--- src/rtl/rmm_arb_pkg.sv ---
// Shared definitions for the rmm_arbiter RAM-sharing controller.
// Holds the FSM state encoding, the RAM word width derivation and the
// even-parity helper used when RMM_ARBITER_PARITY_EN is defined.
package rmm_arb_pkg;

    typedef enum logic {
        IDLE   = 1'b0,
        ACCESS = 1'b1
    } state_t;

    // Widest payload the parity helper accepts; narrower data is zero-extended.
    localparam int unsigned PAR_MAX_W = 64;

    // RAM word width: one extra parity bit when the parity option is built in.
    function automatic int unsigned mem_w(input int unsigned w);
`ifdef RMM_ARBITER_PARITY_EN
        return w + 1;
`else
        return w;
`endif
    endfunction

    // Even parity: the returned bit makes the XOR of data plus parity zero.
    function automatic logic even_parity(input logic [PAR_MAX_W-1:0] d);
        return ^d;
    endfunction

endpackage

--- src/rtl/rmm_rr_pick.sv ---
// Two-way round-robin picker.
// Ports:
//   req0, req1 : pending requests
//   last       : requester granted most recently
//   valid      : at least one request pending
//   winner     : selected requester (0/1); meaningful only when valid
module rmm_rr_pick (
    input  logic req0,
    input  logic req1,
    input  logic last,
    output logic valid,
    output logic winner
);

    assign valid = req0 | req1;

    // A lone requester wins outright; on a tie the one not served last wins.
    assign winner = (req0 & req1) ? ~last : req1;

endmodule

--- src/rtl/rmm_arbiter.sv ---
// Two-port controller sharing one single-port RAM (2**N x MEM_W) between
// two requesters. Round-robin arbitration in IDLE, one-cycle RAM access in
// ACCESS, read data returned one edge after the grant.
// The RAM writes and updates data_out on the falling clock edge.
// Optional build macro: RMM_ARBITER_PARITY_EN adds an even-parity bit to
// each stored word and flags a parity error on read completion.
// Ports:
//   clk, rst_n                      : clock, async active-low reset
//   req/we/addr/wdata 0,1           : requester commands (req held until gnt)
//   gnt 0,1                         : one-cycle command-accepted pulse
//   rvalid/rdata 0,1                : read completion pulse and held data
//   mem_addr/mem_rw/mem_din         : RAM control to the RAM instance
//   mem_dout                        : RAM read-out
//   perr                            : parity error pulse (0 without option)
module rmm_arbiter
    import rmm_arb_pkg::*;
#(
    parameter  int unsigned N     = 4,
    parameter  int unsigned W     = 8,
    localparam int unsigned MEM_W = mem_w(W)
) (
    input  logic             clk,
    input  logic             rst_n,

    input  logic             req0,
    input  logic             we0,
    input  logic [N-1:0]     addr0,
    input  logic [W-1:0]     wdata0,
    output logic             gnt0,
    output logic             rvalid0,
    output logic [W-1:0]     rdata0,

    input  logic             req1,
    input  logic             we1,
    input  logic [N-1:0]     addr1,
    input  logic [W-1:0]     wdata1,
    output logic             gnt1,
    output logic             rvalid1,
    output logic [W-1:0]     rdata1,

    output logic [N-1:0]     mem_addr,
    output logic             mem_rw,
    output logic [MEM_W-1:0] mem_din,
    input  logic [MEM_W-1:0] mem_dout,

    output logic             perr
);

    state_t state_q, state_d;
    logic   last_q, last_d;
    logic   cmd_id_q, cmd_id_d;

    logic             gnt0_d, gnt1_d;
    logic             rvalid0_d, rvalid1_d;
    logic [W-1:0]     rdata0_d, rdata1_d;
    logic [N-1:0]     mem_addr_d;
    logic             mem_rw_d;
    logic [MEM_W-1:0] mem_din_d;

    logic             pick_valid;
    logic             pick_winner;

    logic             sel_we;
    logic [N-1:0]     sel_addr;
    logic [W-1:0]     sel_wdata;
    logic [MEM_W-1:0] sel_word;

    rmm_rr_pick u_pick (
        .req0   (req0),
        .req1   (req1),
        .last   (last_q),
        .valid  (pick_valid),
        .winner (pick_winner)
    );

    // Command of the current round-robin winner.
    assign sel_we    = pick_winner ? we1    : we0;
    assign sel_addr  = pick_winner ? addr1  : addr0;
    assign sel_wdata = pick_winner ? wdata1 : wdata0;

`ifdef RMM_ARBITER_PARITY_EN
    logic perr_d;
    assign sel_word = {even_parity(PAR_MAX_W'(sel_wdata)), sel_wdata};
`else
    assign sel_word = MEM_W'(sel_wdata);
`endif

    // Next-state and registered-output logic.
    always_comb begin
        state_d    = state_q;
        last_d     = last_q;
        cmd_id_d   = cmd_id_q;
        gnt0_d     = 1'b0;
        gnt1_d     = 1'b0;
        rvalid0_d  = 1'b0;
        rvalid1_d  = 1'b0;
        rdata0_d   = rdata0;
        rdata1_d   = rdata1;
        mem_addr_d = mem_addr;
        mem_rw_d   = 1'b0;
        mem_din_d  = mem_din;
`ifdef RMM_ARBITER_PARITY_EN
        perr_d     = 1'b0;
`endif

        unique case (state_q)
            IDLE: begin
                if (pick_valid) begin
                    state_d    = ACCESS;
                    last_d     = pick_winner;
                    cmd_id_d   = pick_winner;
                    gnt0_d     = ~pick_winner;
                    gnt1_d     = pick_winner;
                    mem_addr_d = sel_addr;
                    mem_rw_d   = sel_we;
                    mem_din_d  = sel_word;
                end
            end

            ACCESS: begin
                state_d = IDLE;
                // mem_rw still holds the command direction during ACCESS.
                if (!mem_rw) begin
                    if (cmd_id_q) begin
                        rvalid1_d = 1'b1;
                        rdata1_d  = mem_dout[W-1:0];
                    end else begin
                        rvalid0_d = 1'b1;
                        rdata0_d  = mem_dout[W-1:0];
                    end
`ifdef RMM_ARBITER_PARITY_EN
                    perr_d = ^mem_dout;
`endif
                end
            end

            default: state_d = IDLE;
        endcase
    end

    // State and output registers.
    always_ff @(posedge clk or negedge rst_n) begin
        if (!rst_n) begin
            state_q  <= IDLE;
            last_q   <= 1'b1;
            cmd_id_q <= 1'b0;
            gnt0     <= 1'b0;
            gnt1     <= 1'b0;
            rvalid0  <= 1'b0;
            rvalid1  <= 1'b0;
            rdata0   <= '0;
            rdata1   <= '0;
            mem_addr <= '0;
            mem_rw   <= 1'b0;
            mem_din  <= '0;
        end else begin
            state_q  <= state_d;
            last_q   <= last_d;
            cmd_id_q <= cmd_id_d;
            gnt0     <= gnt0_d;
            gnt1     <= gnt1_d;
            rvalid0  <= rvalid0_d;
            rvalid1  <= rvalid1_d;
            rdata0   <= rdata0_d;
            rdata1   <= rdata1_d;
            mem_addr <= mem_addr_d;
            mem_rw   <= mem_rw_d;
            mem_din  <= mem_din_d;
        end
    end

`ifdef RMM_ARBITER_PARITY_EN
    // Parity error flag, pulsed alongside rvalid.
    always_ff @(posedge clk or negedge rst_n) begin
        if (!rst_n) begin
            perr <= 1'b0;
        end else begin
            perr <= perr_d;
        end
    end
`else
    assign perr = 1'b0;
`endif

endmodule
--- config.mk ---
export PLATFORM = asap7
export DESIGN_NAME = rmm_arbiter
export DESIGN_NICKNAME = d
export VERILOG_FILES = /design/src/rtl/rmm_arb_pkg.sv /design/src/rtl/rmm_rr_pick.sv /design/src/rtl/rmm_arbiter.sv
export SDC_FILE = /design/constraint.sdc
export NUM_CORES = 1
export LEC_CHECK = 0
export ABC_CLOCK_PERIOD_IN_PS = 390
export BUFFER_PORTS_ARGS = -buffer_cell BUFx2_ASAP7_75t_R
export CAP_MARGIN = 30
export CORE_MARGIN = 1
export CORE_UTILIZATION = 40
export CORNER = WC
export DETAILED_ROUTE_END_ITERATION = 10
export HOLD_SLACK_MARGIN = 3.0
export PLACE_DENSITY = 0.64
export SYNTH_ARGS = -nofsm -noshare
export SYNTH_HDL_FRONTEND = slang
export SYNTH_SLANG_ARGS = --single-unit
export TNS_END_PERCENT = 20
--- constraint.sdc ---
# times in ps, capacitances in fF
create_clock -name clk -period 390 [get_ports clk]
set_input_delay 39 -clock clk [delete_from_list [all_inputs] [get_ports clk]]
set_output_delay 39 -clock clk [all_outputs]
set_load 0.5 [all_outputs]
==> flow_summary.ini, run 1 <==
[placement]
hpwlAfterDp_um = 370
gp_congestion = 0.538
dpl_worst_slack_ps = 50.3
io_buffers = 70
dpl_cell_area_um2 = 31.7

[worst_setup_path]
critical_path_required_ps = 448
crit_arrival_ps = 426
cp-endpoint = mem_rw
critPathMaxFanout = 12
slowest_delay_ps = 148
r2r_cells = 5
path_buf_inv = 2
end_kind = register
start_kind = register
crit_start = state_q
cp.depth = 5
crit_type = register to register
worstReg2RegStart = state_q
cp_slowest_cell = DFFASRHQNx1
path_cells = OAI21x1 > INVx2 > AND2x4 > AO32x1 > BUFx2
reg2reg_slack_ps = 23
critPathTopFamily = flip-flops
rr_endpoint = mem_rw

[final_layout]
area_delta_synth_final_pct = 38.2
final_cell_mix = 98 x BUFx2, 36 x DFFASRHQNx1, 36 x TIEHIx1, 35 x INVx1, 23 x AO21x1
final_layout_size_suffix_gt1_share_pct = 46.9
num_antenna_cells = 0
fin_area_um2 = 34.0
mostFrequentLayoutCell = BUFx2
final_nets = 327

[clock_network]
clk_latency_ps = 78
clock_sinks = 36
clockRootBuffer = BUFx2
clk_pin_slew_worst_paths_ps = 56
cts_tree = built
cts.htree.levels = 2
cts_resized = 0
numCtsBuffers = 5
clk_path_buf_depth = 2

[die]
core_um2 = 58.8
fp-row-count = 28
top_level_ports = 72
die_h_um = 9.85
die_w_um = 9.85
initial_utilization_pct = 41.9
die-area_um2 = 96.9

[route]
m4WireLength_um = 53
dr.pass1.iters = 3
num_vias = 1812
routed.top_layer = M5
postRouteAntennaNets = 0
vias_per_cell = 5.24
remaining_drc_errors = 0
m3_wirelength_um = 218
drtIter0Drc = 19
routed_wl_um = 493
m2_length_um = 188
routedWlPerCell_um = 1.42

[power_and_ir_drop]
power_uw = 288
max-vdd-ir-drop_v = 0.00248
pwr_density_cell_nw_per_um2 = 8460
p_leak_nw = 298

[logic_synthesis]
synth_cell_types = 24
ys_ff_latch = 36
synth_cells = 162
synth_top_area_share_pct = 55.4
syn_avg_cell_area_um2 = 0.152
synthTopCellsByArea = DFFASRHQNx1 55%, AO21x1 8.2%, INVx1 6.2%, OA22x2 5.9%, NOR2x1 5.0%
yosysSeqAreaShare_pct = 55.4
syn-cell-area_um2 = 24.6
ys_warn_count = 1
yosysTopAreaCell = DFFASRHQNx1

[grt]
grt.total_usage_pct = 6.54
grt_max_degree = 19
grt_pass1_vias = 1845
gr-total-overflow = 0
grt_pass1_wl_um = 815

[run]
maxCapViolations = 0

[sta]
worst_slew_pin_slew_ps = 130
finalCriticalPeriod_ps = 367
drv_slew = 0
fin_crit_sh_pct = 94.2
rsz0062_at_grt = false
timing.fmax_mhz = 2720
finalSetupTns_ps = 0
hold_viol_final = 0
max_slew_margin_pct = 59.5
setup_viol = 0
skew_ps = 8.74
setup_ws_ps = 22.7

[hold_path]
hold_class = input pin to register

[outcome]
outcome = finished clean
-- how the worst min path moves through the flow --
| stage | from | endpoint | slack (ps) | depth (start not counted) |
|---|---|---|---|---|
| final | mem_dout[6] | rdata0[6] | 11 | 3 |
| after global routing | mem_dout[6] | rdata0[6] | 4 | 3 |
| after detailed placement | rst_n | mem_din[0] | 69 | 1 |
| after global placement | rst_n | mem_din[0] | 69 | 1 |
| after floorplan | rst_n | last_q | -4 | 0 |
| after CTS | mem_dout[2] | rdata0[2] | 6 | 3 |
-- registers in the layout, summed over array words and instances, names as in the netlist --
name,count
mem_rw,1
mem_addr,4
gnt1,1
last_q,1
state_q,1
rvalid0,1
rvalid1,1
rdata0,8
mem_din,8
rdata1,8
cmd_id_q,1
gnt0,1
-- power breakdown --
part	internal [mW]	leakage (nW)	switching, mW
clock network	0.0206	11.4	0.0291
logic	0.0640	200	0.0435
registers	0.115	86.0	0.0159
-- through the flow --
step | hold slack [ps] | util, % | instances
floorplan | -3.84 | - | 197
global placement | 68.5 | 53.9 | 316
detailed placement | 69.0 | 53.9 | 316
CTS | 5.66 | 57.6 | 344
global route | 3.83 | 57.9 | 346
finish | 10.6 | 57.9 | 346
-- cells by family (layout without fill, tap and decap cells) --
family	count (synthesis)	after routing	share of synthesized area (%)
other	2	37	0.355
AOI/OAI and AO/OA	44	44	19.5
DFF	36	36	55.4
buffers and inverters	48	141	13.0
and+or+nand+nor	32	32	11.7
-- cell usage after synthesis --
master,count
AND2x2,11
AND2x4,1
AND3x1,3
AO21x1,23
AO21x2,2
AO222x2,2
AO32x1,1
AOI21x1,1
BUFx12f,3
BUFx2,5
BUFx3,1
BUFx6f,2
DFFASRHQNx1,36
INVx1,35
INVx2,1
INVx4,1
NOR2x1,14
OA21x2,3
OA22x2,10
OAI21x1,2
OR2x2,1
OR4x1,2
TIEHIx1,1
TIELOx1,1
-- layout make-up --
type	count	area, um2
Clock inverter	2	0.160
Inverter	37	1.68
Timing Repair Buffer	96	7.04
Fill cell	335	24.8
Tie cell	37	1.62
Clock buffer	6	0.569
Sequential cell	36	13.6
Tap cell	56	1.63
Multi-Input combinational cell	76	7.68
-- layer usage --
layer,GRT usage [%],up-vias
M1,-,721
M2,13.9,945
M3,11.8,110
M4,3.54,36
M5,3.17,0
M6,0,0
M7,0,-
-- repair_timing --
item | 4_1_cts | 5_1_grt
hold endpoints to repair | 37 | 3
hold buffers | 20 | 2
setup buffers | 0 | 0
-- worst min-delay path, delay by kind of cell --
kind | cells | cell delay, ps
buffers and inverters | 2 | 52
AOI/OAI and AO/OA | 1 | 31
(Power assumes the default switching activity.)
==> run 2, diff against run 1 <==
Settings changed: CORE_ASPECT_RATIO set to 0.5.
==> run 2 against run 1 <==
Compared with the run above: utilization down 2.3 points; critical path depth unchanged; routed wire length down 4.9%; critical endpoint is now mem_addr[3]; die area up 2.0%; largest cell class unchanged; via count down 2.3%.
==> flow_summary.ini, run 2 (synthesized netlist as in run 1, its figures left out) <==
[grt]
grt_pass1_wl_um = 779
grt_max_degree = 25
grt.total_usage_pct = 6.11
grt_pass1_vias = 1856
gr-total-overflow = 0

[run]
maxCapViolations = 0

[placement]
hpwlAfterDp_um = 360
io_buffers = 70
gp_congestion = 0.494

[worst_setup_path]
crit_arrival_ps = 405
path_buf_inv = 2
cp_slowest_cell = DFFASRHQNx1
path_cells = OAI21x1 > INVx2 > AND2x4 > AO222x2 > BUFx2
end_kind = register
critPathMaxFanout = 12
crit_type = register to register
critPathTopFamily = flip-flops
critical_path_required_ps = 445
start_kind = register
slowest_delay_ps = 131

[die]
die_w_um = 13.1
core_um2 = 59.8
initial_utilization_pct = 41.2
top_level_ports = 72
die_h_um = 7.55
fp-row-count = 20
die-area_um2 = 98.8

[final_layout]
final_layout_size_suffix_gt1_share_pct = 45.8
fillCellCount = 330
area_delta_synth_final_pct = 34.9
mostFrequentLayoutCell = BUFx2
num_antenna_cells = 0
multi_input_area_um2 = 7.68
seq_area_um2 = 13.6
final_nets = 321
final_cell_mix = 89 x BUFx2, 36 x DFFASRHQNx1, 36 x TIEHIx1, 35 x INVx1, 23 x AO21x1
reg.largest.list = mem_din (8), rdata0 (8), rdata1 (8)

[route]
dr.pass1.iters = 3
routed_wl_um = 469
m2_length_um = 165
vias_per_cell = 5.47
routedWlPerCell_um = 1.45
m3_wirelength_um = 216
m4WireLength_um = 43
postRouteAntennaNets = 0
drtIter0Drc = 51
remaining_drc_errors = 0
num_vias = 1771

[sta]
setup_viol = 0
hold_viol_final = 0
fin_crit_sh_pct = 89.9
finalCriticalPeriod_ps = 351
drv_slew = 0
worst_slew_pin_slew_ps = 163
rsz0062_at_grt = false
timing.fmax_mhz = 2850
max_slew_margin_pct = 49.0
finalSetupTns_ps = 0
skew_ps = 5.27

[hold_path]
hold_class = input pin to asynchronous set/reset pin

[power_and_ir_drop]
max-vdd-ir-drop_v = 0.00506
pwr_density_cell_nw_per_um2 = 8820
p_leak_nw = 294
power_uw = 293

[clock_network]
clk_path_buf_depth = 2
clk_latency_ps = 78
post-cts-setup-buffers = 0
clockRootBuffer = BUFx4
cts_resized = 0
numCtsBuffers = 5
cts_tree = built
clk_pin_slew_worst_paths_ps = 33
clock_sinks = 36
cts.htree.levels = 2

[outcome]
outcome = finished clean
## run 2: cell count changes in the layout (fill, tap and decap cells not counted)
cell | previous run | this run
BUFx4 | 0 | 5
BUFx2 | 98 | 89
BUFx8 | 0 | 1
BUFx10 | 1 | 0
INVx4 | 2 | 1
INVx3 | 1 | 0
## run 2: final timing paths
kind	start	to	slack (ps)	depth (start not counted)
max reg2reg	state_q	mem_addr[3]	39	5
max in group asynchronous	rst_n	mem_din[5]	262	3
min reg2reg	mem_addr[0]	mem_addr[0]	106	2
max	state_q	mem_addr[3]	39	5
min	rst_n	rdata1[1]	6	2
min in group clk	req0	last_q	11	3
## run 2: timing repair
| item | 4_1_cts | 5_1_grt |
|---|---|---|
| hold buffers | 15 | 0 |
| endpoints found under the hold margin | 39 | 0 |
| setup endpoints to repair | 0 | 0 |
## run 2: power breakdown
| part | switching (mW) | internal (mW) | leakage, nW |
|---|---|---|---|
| Combinational | 0.0435 | 0.0635 | 195 |
| Sequential | 0.0156 | 0.115 | 86.0 |
| Clock | 0.0264 | 0.0287 | 13.4 |
## run 2: routing by layer
metal / part of all wire [%] / global-route usage [%] / up-vias
M7: 0 / 0 / -
M4: 9.2 / 2.81 / 52
M1: - / - / 709
M6: 0 / 0 / 0
M2: 35 / 12.4 / 899
M3: 46 / 11.9 / 111
M5: 9.2 / 3.20 / 0
## run 2: cell type report
cell class	instances	share of cell area (%)
clock buffers	8	2.50
inverters	37	5.05
multi-input cells	76	23.1
well taps	40	3.51
flip-flops and latches	36	41.1
repair buffers	90	19.9
tie cells	37	4.87
## run 2: stage by stage
step                setup WS (ps)  hold slack, ps  cells  util (%)  cell area [um2]
floorplan                    83.0           -3.84    197         -             26.2
global placement             73.1            74.7    301      52.4             31.3
detailed placement           67.6            76.0    301      52.4             31.3
CTS                          41.8            7.82    324      55.6             33.2
global route                 31.7            8.50    324      55.6             33.2
finish                       39.4            6.27    324      55.6             33.2
==> run 3, diff against run 2 <==
Settings changed: CTS_CLUSTER_DIAMETER set to 15, GPL_TIMING_DRIVEN set to 0, RECOVER_POWER set to 50.
==> run 3 against run 2 <==
Compared with the run above: critical path depth rose by 1; register-to-register slack improved by 12 ps; hold slack got worse by 0.40 ps.
==> flow_summary.ini, run 3 (synthesized netlist as in run 1, its figures left out) <==
[worst_setup_path]
cp_slowest_cell = DFFASRHQNx1
critPathTopFamily = buffers and inverters
worst_path_most_repeated_cell = BUFx2
start_kind = register
r2r_cells = 6
path_cells = BUFx2 > OAI21x1 > INVx1 > AND2x4 > AO222x2 > BUFx2
critical_path_required_ps = 468
crit_type = register to register
worstReg2RegStart = state_q
reg2reg_slack_ps = 51
end_kind = register
crit_arrival_ps = 417
path_buf_inv = 3
slowest_delay_ps = 87
cp.depth = 6
rr_endpoint = mem_din[7]
critPathMaxFanout = 8

[final_layout]
area_delta_synth_final_pct = 37.9
num_antenna_cells = 0
mostFrequentLayoutCell = BUFx2
fillCellCount = 341
final_layout_size_suffix_gt1_share_pct = 45.8
reg.largest.list = mem_din (8), rdata0 (8), rdata1 (8)
final_nets = 324
fin_cells = 326
final_cell_mix = 88 x BUFx2, 36 x INVx1, 36 x DFFASRHQNx1, 36 x TIEHIx1, 23 x AO21x1

[placement]
gp_congestion = 0.482
placed_cells = 307
io_buffers = 70
hpwlAfterDp_um = 378

[grt]
grt_pass1_vias = 1904
grt_max_degree = 37
grt_pass1_wl_um = 820
grt.total_usage_pct = 6.53
gr-total-overflow = 0

[sta]
hold_ws_ps = 5.87
skew_ps = 4.92
timing.fmax_mhz = 2950
rsz0062_at_grt = false
finalSetupTns_ps = 0
max_slew_margin_pct = 23.9
setup_viol = 0
fin_crit_sh_pct = 86.9
hold_viol_final = 0
finalCriticalPeriod_ps = 339
worst_slew_pin_slew_ps = 243
drv_slew = 0

[route]
routed_wl_um = 497
vias_per_cell = 5.54
remaining_drc_errors = 0
drtIter0Drc = 31
num_vias = 1806
dr.pass1.iters = 3
postRouteAntennaNets = 0
routedWlPerCell_um = 1.52

[power_and_ir_drop]
max-vdd-ir-drop_v = 0.00570
p_leak_nw = 322
power_uw = 301
pwr_density_cell_nw_per_um2 = 8860

[clock_network]
cts_tree = built
numCtsBuffers = 5
clk_pin_slew_worst_paths_ps = 32
cts.htree.levels = 2
clockRootBuffer = BUFx4
clk_latency_ps = 78
clock_sinks = 36
post-cts-setup-buffers = 0
clk_path_buf_depth = 2

[die]
die-area_um2 = 98.8
initial_utilization_pct = 41.2
die_h_um = 7.55
top_level_ports = 72
die_w_um = 13.1
fp-row-count = 20
core_um2 = 59.8

[outcome]
outcome = finished clean

[hold_path]
hold_class = input pin to asynchronous set/reset pin

[run]
maxCapViolations = 0
==> run 3: cell types whose count changed in the layout (fill, tap and decap cells not counted), sizes merged <==
cell / change
BUF: +2
==> run 3: what timing repair did <==
item,in CTS,in global routing
gates resized for setup,0,0
endpoints found under the hold margin,16,0
hold buffers,12,0
==> run 3: how the worst max path moves through the flow <==
stage                        endpoint  slack, ps    start
after global routing      mem_addr[3]         40  state_q
after floorplan             rdata0[3]         83  state_q
after CTS                  mem_din[7]         59  state_q
after detailed placement  mem_addr[1]         66  state_q
after global placement     mem_din[5]         68  state_q
final                      mem_din[7]         51  state_q
==> run 3: area by class of cell <==
class / count / area (um2) / share of cell area [%]
clock buffer: 7 / 0.860 / 2.53
tap: 40 / 1.17 / 3.43
timing repair buffer: 82 / 5.98 / 17.6
sequential: 36 / 13.6 / 40.2
multi-input combinational: 76 / 7.68 / 22.6
inverter: 37 / 1.66 / 4.89
buffer: 11 / 1.34 / 3.95
tie: 37 / 1.62 / 4.77
==> run 3: power by group <==
group | total, mW | switching [mW] | internal [mW]
Sequential | 0.130 | 0.0151 | 0.115
Clock | 0.0578 | 0.0262 | 0.0315
Combinational | 0.113 | 0.0450 | 0.0676
==> run 3: routing by layer <==
| layer | up-vias | GRT usage (%) | routed length [um] |
|---|---|---|---|
| M1 | 714 | - | - |
| M2 | 940 | 12.5 | 164 |
| M3 | 102 | 13.2 | 240 |
| M4 | 50 | 2.93 | 45 |
| M5 | 0 | 3.71 | 47 |
| M6 | 0 | 0 | 0 |
| M7 | - | 0 | 0 |
==> run 3: stage by stage <==
step | cell area [um2] | utilization [%] | worst slack, ps
after floorplan | 26.2 | - | 83.0
after global placement | 32.4 | 54.2 | 68.4
after detailed placement | 32.4 | 54.2 | 66.0
after CTS | 34.2 | 57.1 | 58.6
after global routing | 34.0 | 56.8 | 39.8
final | 34.0 | 56.8 | 51.2
==> run 3: worst register-to-register path, delay by kind of cell (launching register included) <==
| family | cells | stage delay (ps) |
|---|---|---|
| buf+inv | 3 | 118 |
| compound gates | 2 | 93 |
| flops | 1 | 87 |
| simple gates | 1 | 40 |
